==> config.mk <==
export PLATFORM = ihp-sg13g2
export DESIGN_NAME = pc_stack_unit
export DESIGN_NICKNAME = d
export VERILOG_FILES = /design/src/rtl/musa_pc_pkg.sv /design/src/rtl/pc_stack_unit_return_stack.sv /design/src/rtl/pc_stack_unit.sv
export SDC_FILE = /design/constraint.sdc
export NUM_CORES = 1
export LEC_CHECK = 0
export ABC_AREA = 1
export BUFFER_PORTS_ARGS = -buffer_cell sg13g2_buf_4
export CELL_PAD_IN_SITES_DETAIL_PLACEMENT = 2
export CELL_PAD_IN_SITES_GLOBAL_PLACEMENT = 2
export CORE_AREA = 20 20 205 208
export CTS_CLUSTER_SIZE = 8
export DETAILED_ROUTE_END_ITERATION = 8
export DIE_AREA = 0 0 225 228
export PLACE_DENSITY_LB_ADDON = 0.1
export REMOVE_ABC_BUFFERS = 1
export SYNTH_ARGS = -nofsm -noshare
export SYNTH_HDL_FRONTEND = slang
export SYNTH_HIERARCHICAL = 1
export SYNTH_SLANG_ARGS = --single-unit
==> constraint.sdc <==
create_clock -name clk -period 2 [get_ports clk]
set_input_delay 0.4 -clock clk [delete_from_list [all_inputs] [get_ports clk]]
set_output_delay 0.4 -clock clk [all_outputs]
set_load 0.01 [all_outputs]
==> src/rtl/musa_pc_pkg.sv <==
// Shared definitions for the MUSA PC / return-stack unit: branch condition
// codes, flag bit positions and the branch condition evaluator.
package musa_pc_pkg;

  localparam logic [2:0] BR_ALWAYS = 3'b000;
  localparam logic [2:0] BR_ZERO   = 3'b001;
  localparam logic [2:0] BR_NEG    = 3'b010;
  localparam logic [2:0] BR_CARRY  = 3'b011;
  localparam logic [2:0] BR_OVF    = 3'b100;
  localparam logic [2:0] BR_NZERO  = 3'b101;
  localparam logic [2:0] BR_NNEG   = 3'b110;
  localparam logic [2:0] BR_NEVER  = 3'b111;

  localparam int FLG_ZERO  = 0;
  localparam int FLG_NEG   = 1;
  localparam int FLG_CARRY = 2;
  localparam int FLG_OVF   = 3;

  function automatic logic cond_true(input logic [2:0] branch, input logic [3:0] flags);
    logic res;
    res = 1'b0;
    case (branch)
      BR_ALWAYS: res = 1'b1;
      BR_ZERO:   res = flags[FLG_ZERO];
      BR_NEG:    res = flags[FLG_NEG];
      BR_CARRY:  res = flags[FLG_CARRY];
      BR_OVF:    res = flags[FLG_OVF];
      BR_NZERO:  res = !flags[FLG_ZERO];
      BR_NNEG:   res = !flags[FLG_NEG];
      default:   res = 1'b0;
    endcase
    return res;
  endfunction

endpackage

==> src/rtl/pc_stack_unit_return_stack.sv <==
// Return-address LIFO: owns the entry memory, stack pointer, full/empty
// status and the sticky error flag for illegal stack operations.
module return_stack
  import musa_pc_pkg::*;
#(
  parameter int W     = 16,
  parameter int DEPTH = 8
) (
  input  logic         clk,
  input  logic         rst_n,
  input  logic         push_i,
  input  logic         pop_i,
  input  logic [W-1:0] din_i,
  output logic [W-1:0] top_o,
  output logic         empty_o,
  output logic         full_o,
  output logic         pop_ok_o,
  output logic         err_o
);

  localparam int AW   = $clog2(DEPTH);
  localparam int SP_W = AW + 1;

  logic [W-1:0]    mem_q [DEPTH];
  logic [SP_W-1:0] sp_q, sp_d;
  logic            err_q, err_d;
  logic            push_ok, pop_ok;
  logic [AW-1:0]   wr_idx, top_idx;

  assign empty_o = (sp_q == '0);
  assign full_o  = (sp_q == SP_W'(DEPTH));

  // a simultaneous push and pop is rejected outright rather than treated as replace
  assign push_ok  = push_i && !pop_i && !full_o;
  assign pop_ok   = pop_i && !push_i && !empty_o;
  assign pop_ok_o = pop_ok;

  assign wr_idx  = sp_q[AW-1:0];
  assign top_idx = sp_q[AW-1:0] - AW'(1);
  assign top_o   = empty_o ? '0 : mem_q[top_idx];
  assign err_o   = err_q;

  always_comb begin
    sp_d  = sp_q;
    err_d = err_q;
    if (push_ok) sp_d = sp_q + SP_W'(1);
    if (pop_ok)  sp_d = sp_q - SP_W'(1);
    if ((push_i && pop_i) || (push_i && full_o) || (pop_i && empty_o)) err_d = 1'b1;
  end

  always_ff @(posedge clk or negedge rst_n) begin
    if (!rst_n) begin
      sp_q  <= '0;
      err_q <= 1'b0;
    end else begin
      sp_q  <= sp_d;
      err_q <= err_d;
    end
  end

  always_ff @(posedge clk) begin
    if (push_ok) mem_q[wr_idx] <= din_i;
  end

endmodule

==> src/rtl/pc_stack_unit.sv <==
// Program counter with priority next-PC selection and a return-address
// stack for call/ret sequencing in the MUSA core.
module pc_stack_unit
  import musa_pc_pkg::*;
#(
  parameter int              PC_W     = 16,
  parameter int              DEPTH    = 8,
  parameter logic [PC_W-1:0] RESET_PC = '0
) (
  input  logic            clk,
  input  logic            rst_n,
  input  logic            add_pc,
  input  logic            write_pc,
  input  logic            brfl_control,
  input  logic [2:0]      branch,
  input  logic            push,
  input  logic            pop,
  input  logic            rtrn,
  input  logic [PC_W-1:0] target,
  input  logic [3:0]      flags,
  output logic [PC_W-1:0] pc,
  output logic [PC_W-1:0] top,
  output logic            stack_empty,
  output logic            stack_full,
  output logic            stack_err
);

  logic [PC_W-1:0] pc_q, pc_d;
  logic [PC_W-1:0] pc_inc;
  logic            pop_ok;

  assign pc_inc = pc_q + PC_W'(1);

  return_stack #(.W(PC_W), .DEPTH(DEPTH)) u_stack (
    .clk      (clk),
    .rst_n    (rst_n),
    .push_i   (push),
    .pop_i    (pop),
    .din_i    (pc_inc),
    .top_o    (top),
    .empty_o  (stack_empty),
    .full_o   (stack_full),
    .pop_ok_o (pop_ok),
    .err_o    (stack_err)
  );

  // a return that cannot pop freezes the PC instead of falling through
  always_comb begin
    pc_d = pc_q;
    if (rtrn && pop) begin
      if (pop_ok) pc_d = top;
    end else if (write_pc && !brfl_control) begin
      pc_d = target;
    end else if (write_pc && brfl_control) begin
      pc_d = cond_true(branch, flags) ? target : pc_inc;
    end else if (add_pc) begin
      pc_d = pc_inc;
    end
  end

  always_ff @(posedge clk or negedge rst_n) begin
    if (!rst_n) pc_q <= RESET_PC;
    else        pc_q <= pc_d;
  end

  assign pc = pc_q;

endmodule

==> ihp-sg13g2_excerpts/config.mk <==
# From ihp-sg13g2/config.mk (excerpt)
# A value set with ?= is a default, which the design's own settings replace.
export DONT_USE_CELLS += \
sg13g2_lgcp_1 \
sg13g2_sighold \
sg13g2_slgcp_1 \
sg13g2_dfrbp_2
export MIN_ROUTING_LAYER    ?= Metal2
export MAX_ROUTING_LAYER    ?= Metal5
==> ihp-sg13g2_excerpts/tech.lef <==
# From ihp-sg13g2/lef/sg13g2_tech.lef (excerpt)
LAYER Metal2
  TYPE ROUTING ;
  DIRECTION VERTICAL ;
  PITCH 0.48 ;
  WIDTH 0.20 ;
END Metal2
LAYER Metal3
  TYPE ROUTING ;
  DIRECTION HORIZONTAL ;
  PITCH 0.42 ;
  WIDTH 0.20 ;
END Metal3
LAYER Metal4
  TYPE ROUTING ;
  DIRECTION VERTICAL ;
  PITCH 0.48 ;
  WIDTH 0.20 ;
END Metal4
LAYER Metal5
  TYPE ROUTING ;
  DIRECTION HORIZONTAL ;
  PITCH 0.42 ;
  WIDTH 0.20 ;
END Metal5
# From ihp-sg13g2/lef/sg13g2_stdcell.lef (excerpt)
SITE CoreSite
  CLASS CORE ;
  SIZE 0.48 BY 3.78 ;
END CoreSite
==> ihp-sg13g2_excerpts/setRC.tcl <==
# From ihp-sg13g2/setRC.tcl (excerpt)
# kohm/um and pF/um, for estimates until the routed wires are extracted.
set_layer_rc -layer Metal2 -resistance 2.53519E-03 -capacitance 1.69121E-04
set_layer_rc -layer Metal3 -resistance 1.54329E-03 -capacitance 1.82832E-04
set_layer_rc -layer Metal4 -resistance 6.31424E-04 -capacitance 1.66454E-04
set_layer_rc -layer Metal5 -resistance 6.84051E-04 -capacitance 8.57431E-05
set_wire_rc -signal -resistance 2.07259E-03 -capacitance 1.73072E-04
set_wire_rc -clock -resistance 2.48603E-03 -capacitance 1.44812E-04
==> ihp-sg13g2_excerpts/cells.lib <==
/* Excerpt of the cell library that the flow read, with its values unchanged. It holds, for a
   selection of cell families, the type with the most instances after synthesis (run 1). Some cells
   of the worst setup path after layout (run 1) are included. Some of that path's arcs have their
   delay table, in full. The other tables are samples, cut to their first index points. Everything
   else is left out. */
/* ihp-sg13g2/lib/sg13g2_stdcell_typ_1p20V_25C.lib */
library (sg13g2_stdcell_typ_1p20V_25C) {
  delay_model : table_lookup;
  capacitive_load_unit (1,pf);
  leakage_power_unit : "1pW";
  time_unit : "1ns";
  voltage_unit : "1V";
  nom_temperature : 25;
  nom_voltage : 1.2;
  operating_conditions (sg13g2_stdcell_typ_1p20V_25C) {
    process : 1;
    temperature : 25;
    voltage : 1.2;
  }
  lu_table_template (TIMING_DELAY_7x7ds1) {
    variable_1 : input_net_transition;
    variable_2 : total_output_net_capacitance;
  }
  power_lut_template (passive_POWER_7x1ds1) {
    variable_1 : input_transition_time;
  }
  cell (sg13g2_dfrbpq_1) {
    area : 48.9888;
    cell_leakage_power : 510.516;
    pin (Q) {
      direction : "output";
      function : "IQ";
    }
    pin (CLK) {
      direction : "input";
      capacitance : 0.00276968;
      rise_capacitance : 0.00296935;
      fall_capacitance : 0.00253673;
      internal_power () {
        rise_power (passive_POWER_7x1ds1) {
          index_1 ("0.0186, 0.0966");
          values ( \
            "0.0110468, 0.0106605" \
          );
        }
      }
    }
    pin (D) {
      direction : "input";
      capacitance : 0.00141962;
      rise_capacitance : 0.00140953;
      fall_capacitance : 0.00142972;
    }
    pin (RESET_B) {
      direction : "input";
      capacitance : 0.00508666;
      rise_capacitance : 0.00509659;
      fall_capacitance : 0.00507838;
    }
    ff (IQ,IQN) {
      clear : "RESET_B'";
      clocked_on : "CLK";
      next_state : "D";
    }
  }
  cell (sg13g2_dfrbpq_2) {
    area : 50.8032;
    pin (Q) {
      direction : "output";
      function : "IQ";
      timing () {
        related_pin : "CLK";
        timing_sense : non_unate;
        timing_type : rising_edge;
        cell_fall (TIMING_DELAY_7x7ds1) {
          index_1 ("0.0186, 0.0966, 0.174, 0.3294, 0.6408, 1.263, 2.5074");
          index_2 ("0.001, 0.0468, 0.078, 0.1296, 0.216, 0.36, 0.6");
          values ( \
            "0.166796, 0.229169, 0.264228, 0.321604, 0.417295, 0.576601, 0.841756", \
            "0.204373, 0.266674, 0.301771, 0.359087, 0.454836, 0.614001, 0.879566", \
            "0.229688, 0.291984, 0.327085, 0.384473, 0.480137, 0.639458, 0.904642", \
            "0.266348, 0.328652, 0.363775, 0.42114, 0.516847, 0.676008, 0.941281", \
            "0.317347, 0.379652, 0.414753, 0.472102, 0.567793, 0.727, 0.992259", \
            "0.386113, 0.448498, 0.483598, 0.540978, 0.636648, 0.795895, 1.06114", \
            "0.47277, 0.535037, 0.570129, 0.627507, 0.723248, 0.882508, 1.14765" \
          );
        }
      }
    }
    pin (CLK) {
      direction : "input";
      capacitance : 0.00277906;
      rise_capacitance : 0.00297907;
      fall_capacitance : 0.00254571;
    }
    pin (D) {
      direction : "input";
      capacitance : 0.00142328;
      rise_capacitance : 0.00141333;
      fall_capacitance : 0.00143324;
    }
    pin (RESET_B) {
      direction : "input";
      capacitance : 0.00513072;
      rise_capacitance : 0.00514108;
      fall_capacitance : 0.00512209;
    }
    ff (IQ,IQN) {
      clear : "RESET_B'";
      clocked_on : "CLK";
      next_state : "D";
    }
  }
  cell (sg13g2_inv_1) {
    area : 5.4432;
    cell_leakage_power : 63.0032;
    pin (Y) {
      direction : "output";
      function : "!(A)";
    }
    pin (A) {
      direction : "input";
      capacitance : 0.00286745;
      rise_capacitance : 0.0029192;
      fall_capacitance : 0.00281571;
    }
  }
  cell (sg13g2_nand2_1) {
    area : 7.2576;
    cell_leakage_power : 81.2456;
    pin (Y) {
      direction : "output";
      function : "!(A*B)";
    }
    pin (A) {
      direction : "input";
      capacitance : 0.00288593;
      rise_capacitance : 0.00292764;
      fall_capacitance : 0.00284422;
    }
    pin (B) {
      direction : "input";
      capacitance : 0.00297812;
      rise_capacitance : 0.00309603;
      fall_capacitance : 0.0028602;
    }
  }
  cell (sg13g2_nor2_2) {
    area : 10.8864;
    pin (Y) {
      direction : "output";
      function : "!(A+B)";
      timing () {
        related_pin : "A";
        timing_sense : negative_unate;
        timing_type : combinational;
        cell_rise (TIMING_DELAY_7x7ds1) {
          index_1 ("0.0186, 0.0966, 0.174, 0.3294, 0.6408, 1.263, 2.5074");
          index_2 ("0.001, 0.0234, 0.039, 0.0648, 0.108, 0.18, 0.3");
          values ( \
            "0.0393946, 0.106203, 0.15156, 0.226241, 0.351065, 0.55913, 0.905332", \
            "0.0627281, 0.136898, 0.183051, 0.258155, 0.383367, 0.591488, 0.938075", \
            "0.0745904, 0.16073, 0.209575, 0.286174, 0.411712, 0.620061, 0.966714", \
            "0.0886413, 0.198483, 0.254663, 0.338018, 0.468399, 0.678387, 1.02547", \
            "0.103554, 0.253653, 0.325128, 0.424193, 0.570256, 0.792368, 1.14477", \
            "0.12346, 0.326083, 0.422011, 0.551189, 0.728166, 0.984079, 1.36435", \
            "0.151259, 0.4223, 0.551574, 0.725507, 0.961217, 1.27751, 1.72753" \
          );
        }
      }
    }
    pin (A) {
      direction : "input";
      capacitance : 0.00580332;
      rise_capacitance : 0.0057576;
      fall_capacitance : 0.00584904;
    }
    pin (B) {
      direction : "input";
      capacitance : 0.00560432;
      rise_capacitance : 0.00575112;
      fall_capacitance : 0.00545751;
    }
  }
  cell (sg13g2_o21ai_1) {
    area : 9.072;
    cell_leakage_power : 126.64;
    pin (Y) {
      direction : "output";
      function : "!((A1+A2)*B1)";
    }
    pin (A1) {
      direction : "input";
      capacitance : 0.00337155;
      rise_capacitance : 0.00346418;
      fall_capacitance : 0.00327892;
    }
    pin (A2) {
      direction : "input";
      capacitance : 0.0033406;
      rise_capacitance : 0.00352754;
      fall_capacitance : 0.00315366;
    }
    pin (B1) {
      direction : "input";
      capacitance : 0.00320963;
      rise_capacitance : 0.00329962;
      fall_capacitance : 0.00311964;
    }
  }
}
# Cells and area after synthesis (run 1), for the excerpt's cell types
synth_cells_by_type:
  columns: ["cell", "count", "area_um2"]
  rows:
  - ["nand2_1", 194, 1408.0]
  - ["o21ai_1", 186, 1687.4]
  - ["dfrbpq_1", 149, 7299.3]
  - ["inv_1", 61, 332.0]
  - ["nor2_2", 6, 65.3]
  - ["other types (23)", 267, 2714.4]
  - ["all cells", 863, 13506.5]

# Worst setup path after layout (run 1), arc by arc
# Extracted parasitics: loads include the wires, and delays are computed at the effective capacitance, not at the whole load.
layout_launch:
  path_kind: "flip-flop to output port"
  launch_clk_at_ns: 0.3689
layout_arcs:
  columns: ["cell", "pins", "edge_in_out", "input_wire_delay_ns", "input_slew_ns", "fanout", "output_load_pF", "arc_delay_ns"]
  rows:
  - ["dfrbpq_2", "CLK to Q", "rise to fall", 0.0000, 0.0263, 5, 0.0314, 0.2117]
  - ["nor2_2", "A to Y", "fall to rise", 0.0003, 0.0604, 2, 0.0135, 0.0913]
  - ["buf_8", "A to X", "rise to rise", 0.0001, 0.0754, 4, 0.0258, 0.0931]
  - ["nor2_2", "B to Y", "rise to fall", 0.0005, 0.0282, 2, 0.0084, 0.0322]
  - ["inv_1", "A to Y", "fall to rise", 0.0001, 0.0296, 2, 0.0122, 0.0569]
  - ["buf_1", "A to X", "rise to rise", 0.0001, 0.0573, 3, 0.0329, 0.1584]
  - ["o21ai_1", "B1 to Y", "rise to fall", 0.0005, 0.1397, 1, 0.0056, 0.0835]
  - ["a21oi_1", "A2 to Y", "fall to rise", 0.0001, 0.0628, 1, 0.0042, 0.0900]
  - ["nor2b_2", "B_N to Y", "rise to rise", 0.0000, 0.0732, 2, 0.0233, 0.1711]
  - ["buf_4", "A to X", "rise to rise", 0.0003, 0.1124, 1, 0.0127, 0.1283]
layout_path_end:
  arrival_time_ns: 1.4875
  required_ns: 1.6000
  slack_ns: 0.1125

==> results of run 1 <==
## stage by stage
step	setup WS [ns]	utilization [%]	hold slack, ns
detailed placement	0.0834	45.9	0.281
floorplan	-0.392	-	0.266
CTS	0.00147	51.1	0.232
global placement	0.100	45.9	0.274
finish	0.113	51.5	0.250
global route	-0.0324	51.5	0.222
## sequential cells by signal, summed over array words and instances, names as in the netlist
signal	cells
u_stack/mem_q	128
pc	16
u_stack/sp_q	4
u_stack/err_o	1
## path summary, 6_finish.rpt
check                                         startpoint                             end  slack, ns  cells after the start
max in group asynchronous                          rst_n              pc[13]$_DFFE_PN0P_       1.40                      2
min reg2reg                u_stack/mem_q[7][3]$_DFFE_PP_   u_stack/mem_q[7][3]$_DFFE_PP_       0.29                      2
max reg2reg                            pc[1]$_DFFE_PN0P_  u_stack/mem_q[2][14]$_DFFE_PP_       0.18                     10
min in group clk                                    push       u_stack/err_o$_DFFE_PN0P_       0.27                      3
min                                                rst_n       u_stack/err_o$_DFFE_PN0P_       0.25                      1
max                          u_stack/sp_q[0]$_DFFE_PN0P_                         top[14]       0.11                      9
## power by group through the flow
stage | logic (mW) | registers, mW | clock network [mW]
3_3_place_gp | 4.42 | 6.38 | 0
4_1_cts | 4.82 | 6.39 | 3.49
5_1_grt | 5.47 | 6.50 | 3.63
2_1_floorplan | 2.26 | 6.26 | 0
3_5_place_dp | 4.54 | 6.41 | 0
6_report | 4.92 | 6.39 | 3.46
## per-layer routing
| metal | vias to the layer above | track usage, % |
|---|---|---|
| Metal1 | 3536 | - |
| Metal5 | - | 0 |
| Metal2 | 3247 | 25.5 |
| Metal4 | 2 | 0.0865 |
| Metal3 | 103 | 14.4 |
## logic make-up after synthesis
| kind of cell | Yosys count |
|---|---|
| AO/OA/AOI/OAI | 284 |
| XOR/XNOR | 11 |
| AND/OR/NAND/NOR | 304 |
| other | 1 |
| flip-flops | 149 |
| buffers and inverters | 114 |
## placed cells by master, fill, tap and decap left out, drive strengths merged
cell type | netlist | final
tiehi | 1 | 128
nand3b | 1 | 1
nand2b | 16 | 16
a21o | 4 | 4
nand3 | 12 | 12
dfrbpq | 149 | 149
o21ai | 186 | 186
nor2b | 13 | 13
a22oi | 46 | 46
nor3 | 11 | 11
xor2 | 4 | 4
xnor2 | 7 | 7
nand2 | 209 | 209
buf | 51 | 237
a221oi | 1 | 1
nor2 | 36 | 36
nand4 | 5 | 5
a21oi | 47 | 47
inv | 63 | 74
nor4 | 1 | 1
## what timing repair did
action                                  in CTS  in global routing
hold buffers                                 0                  0
gates resized for setup                     28                 20
endpoints found under the setup margin      16                 29
pin swaps                                    2                  4
setup buffers                                5                  9
## area by class of cell
class	count	area share, %
Inverter	63	2.02
Multi-Input combinational cell	599	30.6
Clock inverter	11	0.340
Sequential cell	149	41.5
Tie cell	128	5.27
Timing Repair Buffer	188	11.8
Clock buffer	49	8.54
## critical path: cells and delay by family (launching register included)
family | cells | cell delay (ns)
flip-flops | 1 | 0.21
AND/OR/NAND/NOR | 3 | 0.29
AO/OA/AOI/OAI | 2 | 0.17
buffers and inverters | 4 | 0.44
==> summary.md, run 1 <==
| Metric | Value |
|---|---|
| CP peak stage delay | `between 0.2 and 0.25 ns` |
| Tot GR Track Use | `just under 10%` |
| CP startpoint kind | `register` |
| Worst slew pin tran | `0.346 ns` |
| Final wirelength | `36900 um` |
| Top-Level Pins | `66` |
| Synth Warn # | `4` |
| GR Overflow Total | `0` |
| Largest family of logic cells by synthesized area | `compound AO/OA/AOI/OAI gates` |
| Drt initial violations | `347` |
| Final Hold Fails | `0` |
| Synth top area share | `a little over half` |
| Max_slew headroom | `86.2%` |
| Max stage delay cell, worst path | `dfrbpq_2` |
| Well tap count | `0` |
| Antenna cells | `0` |
| Clock tree buffer depth | `3` |
| Global placement routability congestion | `0.496` |
| Vias in the first global route | `7401` |
| CP Capture Type | `output pin` |
| Worst Hold Class | `input port to asynchronous set/reset pin` |
| FF/Latch Area | `7300 um^2` |
| Routed vias | `6888` |
| Status | `finished, violations left` |
| Max-slew violation count | `0` |
| Clk_skew | `0.00675 ns` |
| Area leader, netlist | `dfrbpq_1` |
| Sequential cell area fraction in the yosys report | `54.0%` |
| Critical-path cell list | `nor2_2 -> buf_8 -> nor2_2 -> inv_1 -> buf_1 -> o21ai_1 -> a21oi_1 -> nor2b_2 -> buf_4` |
| Die Y-Extent | `228 um` |
| Leakage | `1120 nW` |
| Final setup violation count | `0` |
| Horiz. Die Dim | `between 200 and 250 um` |
| Die Area | `51300 um^2` |
| Share of layout cells above drive strength 1 | `17.4%` |
| PortBufs | `65` |
| Fin crit share | `~94%` |
| Post-synthesis mux area share | `0%` |
| Sequential power share | `between 40 and 50%` |
| Multi-input gate area | `5390 um^2` |
| CP required | `around 1.6 ns` |
| Sw power | `roughly 4.6 mW` |
| Max layer used | `Metal5` |
| Most frequent cells after synthesis | `nand2_1 (194), o21ai_1 (186), dfrbpq_1 (149), inv_1 (61), a22oi_1 (46)` |
| WP data arrival | `about 1.5 ns` |
| Fmax achieved | `530 MHz` |
| Metal2 Wirelength | `approximately 21000 um` |
| Unique masters post-synth | `28` |
| Antenna Nets Post-Route | `0` |
| NumNets Final | `1209` |
| Pint | `10.2 mW` |
| DP Area | `15700 um^2` |
| Vias/cell | `5.80` |
| Post-DP HPWL | `27800 um` |
| Largest net degree at the start of global routing | `17` |
| Failing checks | `max-fanout violations` |
| Worst VDD drop | `11.0 mV` |
| # H-tree levels | `5` |
| Synth Instances | `863` |
| Max FO, Critical Path | `5` |
| Overall Power | `between 10 and 15 mW` |
| Fillers | `2214` |
| Root Buffer | `buf_8` |
| Max Cap Violations | `0` |
| CTS tree | `built` |
| Critical Path Most Common Cell | `nor2_2` |
| DRC | `0` |
| Post-Route Setup TNS | `0 ns` |
| Ys flop type | `dfrbpq_1` |
| Final Critical Period | `roughly 1.9 ns` |
| Total CTS buffers | `around 50` |
| #FFs+latches synth | `149` |
| Clock share of power | `23.4%` |
| Sw Ratio | `30.8%` |
| Most frequent cell after synthesis | `nand2_1` |
| First-pass GRT wire length | `between 50000 and 60000 um` |
| Avg Cell Area, Syn | `15.7 um^2` |
| Detailed-route wire length per cell | `31.1 um` |
| Placed Instances | `1113` |
| Finished Layout Cells | `1187` |
| Initial Util | `approximately two fifths` |
| Max-fanout violation count | `1` |
| Design Area, Final | `17600 um^2` |
| Clock-pin slew on the worst setup and hold paths | `approximately 0.030 ns` |
| Compound-gate portion of the synthesized area | `between 10% and 20%` |
| # clock sinks | `149` |
| First-pass detailed-route iteration total | `4` |
| Metal3 wire length | `15300 um` |
| Std-Cell Rows | `49` |
| Simple-gate share of the synthesized area | `18.0%` |
| Comb pwr share | `33.3%` |
| Setup CP Type | `register to output pin` |
| Skew-Pair Late Insertion Delay | `0.37 ns` |
| Synth area leaders | `dfrbpq_1 (54%), o21ai_1 (12%), nand2_1 (10%)` |
| Power Density | `839 nW/um^2` |
| Synthesis-to-finish area growth | `30.4%` |
| Metal4 Wirelength | `720 um` |
| Core area | `34200 um^2` |
| Netlist Area Pre-Place | `13500 um^2` |
| Xor-xnor portion of the synthesized cell area | `1.18%` |
| Initial antenna violation count | `0` |
Note: power is estimated with default switching activity, not from simulation.
==> inputs of run 2 (changes only) <==
--- a/config.mk
+++ b/config.mk
@@ -9,13 +9,12 @@
 export BUFFER_PORTS_ARGS = -buffer_cell sg13g2_buf_4
 export CELL_PAD_IN_SITES_DETAIL_PLACEMENT = 2
 export CELL_PAD_IN_SITES_GLOBAL_PLACEMENT = 2
-export CORE_AREA = 20 20 205 208
+export CORE_AREA = 24 24 207 210
 export CTS_CLUSTER_SIZE = 8
 export DETAILED_ROUTE_END_ITERATION = 8
-export DIE_AREA = 0 0 225 228
+export DIE_AREA = 0 0 231 234
 export PLACE_DENSITY_LB_ADDON = 0.1
 export REMOVE_ABC_BUFFERS = 1
 export SYNTH_ARGS = -nofsm -noshare
 export SYNTH_HDL_FRONTEND = slang
-export SYNTH_HIERARCHICAL = 1
 export SYNTH_SLANG_ARGS = --single-unit
==> summary.md, run 2 <==
| Metric | Value |
|---|---|
| CP startpoint kind | `register` |
| Post-DP HPWL | `28400 um (+2.2%)` |
| Finished Layout Cells | `1189 (+0.17%)` |
| Setup CP Type | `register to output pin` |
| Ys flop type | `dfrbpq_1` |
| Critical path depth | `11 (+2)` |
| Share of layout cells above drive strength 1 | `19.2% (+1.8 points)` |
| Routed vias | `7380 (+7.1%)` |
| CP top delay family | `simple AND/OR/NAND/NOR gates` |
| Most frequent cells after synthesis | `dfrbpq_1 (149), a21oi_1 (127), nor2_1 (113), nand2_1 (87), o21ai_1 (74)` |
| Largest net degree at the start of global routing | `17 (unchanged)` |
| #FFs+latches synth | `149 (unchanged)` |
| Max stage delay cell, worst path | `dfrbpq_2` |
| Netlist Area Pre-Place | `13200 um^2 (-2.0%)` |
| Final WS setup | `-0.0475 ns (-0.160 ns)` |
| Core Util, Final | `55.1% (+3.6 points)` |
| Synth Instances | `829 (-3.9%)` |
| Metal3 wire length | `16400 um (+7.5%)` |
| Clk_skew | `0.0138 ns (+0.00704 ns)` |
| Synth area leaders | `dfrbpq_1 (55%), a21oi_1 (8.7%), nor2_1 (6.2%)` |
| Fmax achieved | `488 MHz (-7.8%)` |
| Antenna Nets Post-Route | `0 (unchanged)` |
| Synthesis-to-finish area growth | `38.0%` |
| Max reg flops | `128 (unchanged)` |
| Root Buffer | `buf_8` |
| Failing checks | `max-fanout violations, negative setup slack` |
| Std-Cell Rows | `48 (-2.0%)` |
| Synth Warn # | `1 (-3)` |
| Reg2reg start | `u_stack.sp_q[0]$_DFFE_PN0P_` |
| Metal4 Wirelength | `1770 um (+150%)` |
| Hold-fix buffers, CTS | `0 (unchanged)` |
| # H-tree levels | `5 (unchanged)` |
| Worst VDD drop | `15.7 mV (+43%)` |
| Area leader, netlist | `dfrbpq_1` |
| Skew-Pair Late Insertion Delay | `0.38 ns (about the same)` |
| Synth top area share | `55.1% (+1.1 points)` |
| CP required | `1.60 ns (about the same)` |
| Final Critical Period | `2.05 ns (+0.160 ns)` |
| Final setup violation count | `2 (+2)` |
| Worst slew pin tran | `0.438 ns (+0.0912 ns)` |
| Pre-CTS setup slack | `0.0788 ns (-0.00457 ns)` |
| DRC | `0 (unchanged)` |
| Commonest non-fill, non-tap cell in the layout | `dfrbpq_1` |
| Most frequent cells in the layout | `dfrbpq_1 (147), tiehi (128), a21oi_1 (122)` |
| Clock share of power | `21.5% (-1.9 points)` |
| Total CTS buffers | `49 (unchanged)` |
| Core area | `33200 um^2 (-3.1%)` |
| Global placement routability congestion | `0.499 (+0.60%)` |
| Top-Level Pins | `66 (unchanged)` |
| PortBufs | `65 (unchanged)` |
| Most frequent cell after synthesis | `dfrbpq_1` |
| Final Hold Fails | `0 (unchanged)` |
| NumNets Final | `1211 (+0.17%)` |
| Max_slew headroom | `82.5% (-3.6 points)` |
| Initial Util | `39.9% (+0.44 points)` |
| First-pass detailed-route iteration total | `7 (+3)` |
| Final wirelength | `42900 um (+16%)` |
| Critical-path cell list | `nor2_2 -> inv_2 -> nor2_2 -> nor2_2 -> buf_8 -> buf_16 -> buf_1 -> nand3_1 -> nand3_1 -> inv_1 -> buf_4` |
| Antenna cells | `0 (unchanged)` |
| Status | `finished, violations left` |
| Max Cap Violations | `0 (unchanged)` |
| WP data arrival | `1.65 ns (+0.16 ns)` |
| Unique masters post-synth | `28 (unchanged)` |
| Max-slew violation count | `0 (unchanged)` |
| Vias in the first global route | `7673 (+3.7%)` |
| First-pass GRT wire length | `58400 um (+5.0%)` |
| Initial antenna violation count | `0 (unchanged)` |
| Avg Cell Area, Syn | `16.0 um^2 (+2.0%)` |
| Die Area | `54100 um^2 (+5.4%)` |
| Clock-pin slew on the worst setup and hold paths | `0.03 ns (about the same)` |
| RSZ-0062 raised after global routing | `yes` |
| Sw Ratio | `31.8% (+0.95 points)` |
| CTS tree | `built` |
| Critical Path Most Common Cell | `nor2_2` |
| Fin crit share | `102% (+8.0 points)` |
| CP Capture Type | `output pin` |
| Drt initial violations | `499 (+44%)` |
| Overall Power | `16.5 mW (+12%)` |
| Max FO, Critical Path | `8 (+3)` |
| GR Overflow Total | `0 (unchanged)` |
| CP peak stage delay | `0.21 ns (about the same)` |
| Sequential cell area fraction in the yosys report | `55.1% (+1.1 points)` |
| Tot GR Track Use | `9.58% (-0.071 points)` |
| Leakage | `1050 nW (-6.6%)` |
| Clock tree buffer depth | `3 (unchanged)` |
| Well tap count | `0 (unchanged)` |
| Worst Hold Class | `input port to asynchronous set/reset pin` |
| # clock sinks | `149 (unchanged)` |
| Horiz. Die Dim | `231 um (+2.7%)` |
| R2r worst-path depth | `16 (+6)` |
| Placed Instances | `1086 (-2.4%)` |
| Worst Setup SP | `u_stack.sp_q[0]$_DFFE_PN0P_` |
| Max-fanout violation count | `1 (unchanged)` |
| Crit path buffers/inverters | `6 (+2)` |
| Die Y-Extent | `234 um (+2.6%)` |
| Comb pwr share | `38.5% (+5.2 points)` |
| Vias/cell | `6.21 (+7.0%)` |
| Most flop-heavy register | `u_stack.mem_q` |
| Hold Slack | `0.241 ns (-0.00818 ns)` |
| Power Density | `901 nW/um^2 (+7.5%)` |
| Metal2 Wirelength | `24700 um (+18%)` |
| Sequential power share | `40.0% (-3.3 points)` |
| Sw power | `5.24 mW (+15%)` |
| Detailed-route wire length per cell | `36.1 um (+16%)` |
| Pint | `11.2 mW (+10%)` |
## run 2: through the flow
stage / TNS, ns / cell area [um^2]
final: -0.0740 / 18300
after global routing: -3.11 / 18300
after CTS: -0.0190 / 17500
after detailed placement: 0 / 15600
after global placement: 0 / 15600
after floorplan: -80.77 / 13700
## run 2: path summary, 6_finish.rpt
path	endpoint	slack [ns]
min	u_stack.sp_q[1]$_DFFE_PN0P_	0.24
max reg2reg	u_stack.mem_q[4][1]$_DFFE_PP_	0.01
min reg2reg	u_stack.mem_q[4][8]$_DFFE_PP_	0.29
max	top[0]	-0.05
max in group asynchronous	pc[12]$_DFFE_PN0P_	1.43
min in group clk	pc[3]$_DFFE_PN0P_	0.29
## run 2: repair_timing
| item | 4_1_cts | 5_1_grt |
|---|---|---|
| gates resized for setup | 50 | 81 |
| endpoints found under the setup margin | 16 | 73 |
| pin swaps | 7 | 28 |
| setup buffers | 20 | 27 |
## run 2: cell type report
cell class / count / area [um^2]
multi-input combinational: 562 / 5250
clock buffer: 49 / 1500
clock inverter: 11 / 59.9
inverter: 61 / 397
fill: 2027 / 14900
tie: 128 / 929
timing repair buffer: 229 / 2840
sequential: 149 / 7300
## run 2: worst reg2reg max path, stage delays in order, from the launching register on
cell and delay [ns]:
dfrbpq_2 0.21, nor2_2 0.13, inv_2 0.06, nor2_2 0.09, buf_4 0.12, inv_2 0.05
nor2_1 0.09, nor2_1 0.06, inv_1 0.06, nor2_1 0.07, inv_2 0.07, nor2_1 0.09
nand2_1 0.14, buf_1 0.16, buf_1 0.22, nand2_1 0.13, o21ai_1 0.09
## run 2: layer usage
| layer | global-route usage (%) | share of wire [%] | up-vias |
|---|---|---|---|
| Metal5 | 0 | 0.058 | - |
| Metal4 | 0.533 | 4.1 | 6 |
| Metal3 | 13.8 | 38 | 178 |
| Metal2 | 25.3 | 58 | 3667 |
| Metal1 | - | - | 3529 |
## run 2: logic make-up (layout without fill, tap and decap cells)
kind of cell | after synthesis | after routing | synth area share [%]
buf+inv | 117 | 350 | 5.93
flops | 149 | 149 | 55.1
compound gates | 262 | 262 | 19.2
xor+xnor | 13 | 13 | 1.43
simple gates | 273 | 273 | 16.3
mux | 14 | 14 | 1.92
other cells | 1 | 128 | 0.0548
## run 2: power by group through the flow
stage / Clock, mW / Combinational (mW) / Sequential, mW
2_1_floorplan: 0 / 2.39 / 6.40
3_3_place_gp: 0 / 4.57 / 6.49
3_5_place_dp: 0 / 4.74 / 6.55
4_1_cts: 3.50 / 5.25 / 6.55
5_1_grt: 3.68 / 6.91 / 6.68
6_report: 3.53 / 6.35 / 6.59
==> inputs of run 3 (changes only) <==
--- a/config.mk
+++ b/config.mk
@@ -9,10 +9,10 @@
 export BUFFER_PORTS_ARGS = -buffer_cell sg13g2_buf_4
 export CELL_PAD_IN_SITES_DETAIL_PLACEMENT = 2
 export CELL_PAD_IN_SITES_GLOBAL_PLACEMENT = 2
-export CORE_AREA = 24 24 207 210
+export CORE_AREA = 24 24 201 204
 export CTS_CLUSTER_SIZE = 8
 export DETAILED_ROUTE_END_ITERATION = 8
-export DIE_AREA = 0 0 231 234
+export DIE_AREA = 0 0 225 228
 export PLACE_DENSITY_LB_ADDON = 0.1
 export REMOVE_ABC_BUFFERS = 1
 export SYNTH_ARGS = -nofsm -noshare
==> constraint.sdc (replaced) <==
create_clock -name clk -period 2.4 [get_ports clk]
set_input_delay 0.48 -clock clk [delete_from_list [all_inputs] [get_ports clk]]
set_output_delay 0.48 -clock clk [all_outputs]
set_load 0.01 [all_outputs]
==> summary.md, run 3 (same netlist as run 2, synthesis figures left out) <==
| Metric | Value |
|---|---|
| Final Critical Period | `~2.3 ns` |
| Routed vias | `6856 (-7.1%)` |
| Top-Level Pins | `66 (unchanged)` |
| Global placement routability congestion | `0.495 (-0.90%)` |
| Final setup violation count | `0 (-2)` |
| DP Area | `15400 um^2 (-1.8%)` |
| Hold Path Origin | `u_stack.mem_q[5][7]$_DFFE_PP_` |
| Max-fanout violation count | `1 (unchanged)` |
| Comb pwr share | `32.3% (-6.2 points)` |
| Post-DP HPWL | `28800 um (+1.4%)` |
| Clock-pin slew on the worst setup and hold paths | `0.03 ns (about the same)` |
| Final WS setup | `0.129 ns (+0.177 ns)` |
| Max_slew headroom | `79.7% (-2.8 points)` |
| Std-Cell Rows | `46 (-4.2%)` |
| Clock tree buffer depth | `3 (unchanged)` |
| Initial antenna violation count | `0 (unchanged)` |
| Total CTS buffers | `49 (unchanged)` |
| Clock share of power | `23.3% (+1.8 points)` |
| Max stage delay cell, worst path | `dfrbpq_1` |
| Sw Ratio | `31.2% (-0.58 points)` |
| Core Util, Final | `55.3% (+0.23 points)` |
| Metal4 Wirelength | `820 um (-54%)` |
| Setup CP Type | `register to output pin` |
| Die Y-Extent | `228 um (-2.6%)` |
| Max reg flops | `128 (unchanged)` |
| Vias in the first global route | `7409 (-3.4%)` |
| Detailed-route wire length per cell | `34.1 um (-5.4%)` |
| Metal2 Wirelength | `21800 um (-12%)` |
| Tot GR Track Use | `10.0% (+0.43 points)` |
| Max FO, Critical Path | `7 (-1)` |
| Reg2reg start | `pc[1]$_DFFE_PN0P_` |
| Metal3 wire length | `15600 um (-4.7%)` |
| Antenna cells | `0 (unchanged)` |
| Post-Route Setup TNS | `0 ns (+0.0740 ns)` |
| Drt initial violations | `382 (-23%)` |
| Worst slew pin tran | `0.508 ns (+0.0705 ns)` |
| First-pass GRT wire length | `57500 um (-1.6%)` |
| WP data arrival | `1.79 ns (+0.14 ns)` |
| Design Area, Final | `17000 um^2 (-7.0%)` |
| Horiz. Die Dim | `225 um (-2.6%)` |
| Final wirelength | `38300 um (-11%)` |
| WHS Path Cells | `2` |
| Largest net degree at the start of global routing | `17 (unchanged)` |
| Leakage | `948 nW (-9.3%)` |
| Crit path buffers/inverters | `5 (-1)` |
| Status | `finished, violations left` |
| GR Overflow Total | `0 (unchanged)` |
| Most frequent cells in the layout | `dfrbpq_1 (148), tiehi (128), a21oi_1 (127)` |
| CP top delay family | `buffers and inverters` |
| Vias/cell | `6.12 (-1.5%)` |
| Reg2reg setup slack | `0.24 ns (+0.23 ns)` |
| Pre-CTS setup slack | `0.253 ns (+0.175 ns)` |
| CP startpoint kind | `register` |
| Failing checks | `max-fanout violations` |
| PortBufs | `65 (unchanged)` |
| CP Capture Type | `output pin` |
| Most flop-heavy register | `u_stack.mem_q` |
| Well tap count | `0 (unchanged)` |
| Antenna Nets Post-Route | `0 (unchanged)` |
| CTS tree | `built` |
| CP peak stage delay | `0.29 ns (+0.08 ns)` |
| Clk_skew | `0.00383 ns (-0.00997 ns)` |
| R2R Path End | `u_stack.mem_q[1][14]$_DFFE_PP_` |
| CP required | `1.92 ns (+0.32 ns)` |
| Commonest non-fill, non-tap cell in the layout | `dfrbpq_1` |
| Die Area | `51300 um^2 (-5.1%)` |
| Sw power | `3.85 mW (-26%)` |
| First-pass detailed-route iteration total | `4 (-3)` |
| Hold Slack | `0.291 ns (+0.0498 ns)` |
| Max Cap Violations | `0 (unchanged)` |
| Share of layout cells above drive strength 1 | `13.9% (-5.3 points)` |
| Final Hold Fails | `0 (unchanged)` |
| # H-tree levels | `5 (unchanged)` |
| Root Buffer | `buf_8` |
| Finished Layout Cells | `1121 (-5.7%)` |
| Initial Util | `43.1% (+3.2 points)` |
| Fmax achieved | `440 MHz` |
| Worst Hold Class | `register to register` |
| # clock sinks | `149 (unchanged)` |
| Sequential power share | `44.4% (+4.4 points)` |
| Power Density | `727 nW/um^2 (-19%)` |
| Core area | `30700 um^2 (-7.4%)` |
| DRC | `0 (unchanged)` |
| Placed Instances | `1057 (-2.7%)` |
| Synthesis-to-finish area growth | `28.3%` |
| Overall Power | `12.4 mW (-25%)` |
| Critical-path cell list | `inv_2 -> nor2_2 -> nor2_1 -> inv_1 -> buf_1 -> a21oi_1 -> nand2_1 -> nand3_1 -> inv_1 -> buf_4` |
| Skew-Pair Late Insertion Delay | `0.37 ns (about the same)` |
| Hold-fix buffers, CTS | `0 (unchanged)` |
| Critical Path Most Common Cell | `inv_1` |
| RSZ-0062 raised after global routing | `no` |
| Pint | `8.50 mW (-24%)` |
| Worst VDD drop | `9.16 mV (-42%)` |
| Fin crit share | `94.6%` |
| Hold endpoint | `u_stack.mem_q[5][7]$_DFFE_PP_` |
| Max-slew violation count | `0 (unchanged)` |
| R2r worst-path depth | `10 (-6)` |
| NumNets Final | `1143 (-5.6%)` |
-- run 3: cell count changes in the layout (fill, tap and decap cells not counted), sizes merged --
cell / delta
buf: -68
-- run 3: layout make-up --
class	instances	area (um^2)
Timing Repair Buffer	161	1680
Fill cell	1883	13700
Inverter	61	348
Sequential cell	149	7300
Multi-Input combinational cell	562	5160
Clock inverter	11	59.9
Tie cell	128	929
Clock buffer	49	1500
-- run 3: tightest hold or removal path, stage by stage (launching register included) --
cell      delay [ns]
dfrbpq_1        0.17
nand2_1         0.04
o21ai_1         0.04
-- run 3: power by group through the flow --
stage	sequential (mW)	clock [mW]	combinational, mW
final	5.49	2.88	3.98
after floorplan	5.33	0	1.99
after CTS	5.48	2.89	3.94
after detailed placement	5.49	0	3.86
after global placement	5.43	0	3.70
after global routing	5.58	3.01	4.38
-- run 3: repair_timing --
action	4_1_cts	5_1_grt
pin swaps	0	2
gates resized for setup	2	12
setup buffers	0	4
endpoints found under the setup margin	3	17
-- run 3: worst max-delay path by stage --
stage / depth (start not counted) / end / startpoint
2_1_floorplan: 11 / u_stack.mem_q[6][5]$_DFFE_PP_ / u_stack.sp_q[0]$_DFFE_PN0P_
3_3_place_gp: 10 / u_stack.mem_q[3][14]$_DFFE_PP_ / pc[1]$_DFFE_PN0P_
3_5_place_dp: 10 / u_stack.mem_q[1][14]$_DFFE_PP_ / pc[1]$_DFFE_PN0P_
4_1_cts: 9 / top[2] / u_stack.sp_q[1]$_DFFE_PN0P_
5_1_grt: 10 / u_stack.mem_q[2][14]$_DFFE_PP_ / pc[1]$_DFFE_PN0P_
6_report: 10 / top[15] / u_stack.sp_q[2]$_DFFE_PN0P_
-- run 3: metal layers --
| layer | part of all wire, % | track usage, % | vias up |
|---|---|---|---|
| Metal1 | - | - | 3379 |
| Metal2 | 57 | 26.7 | 3364 |
| Metal3 | 41 | 14.6 | 111 |
| Metal4 | 2.1 | 0.163 | 2 |
| Metal5 | 0.047 | 0 | - |
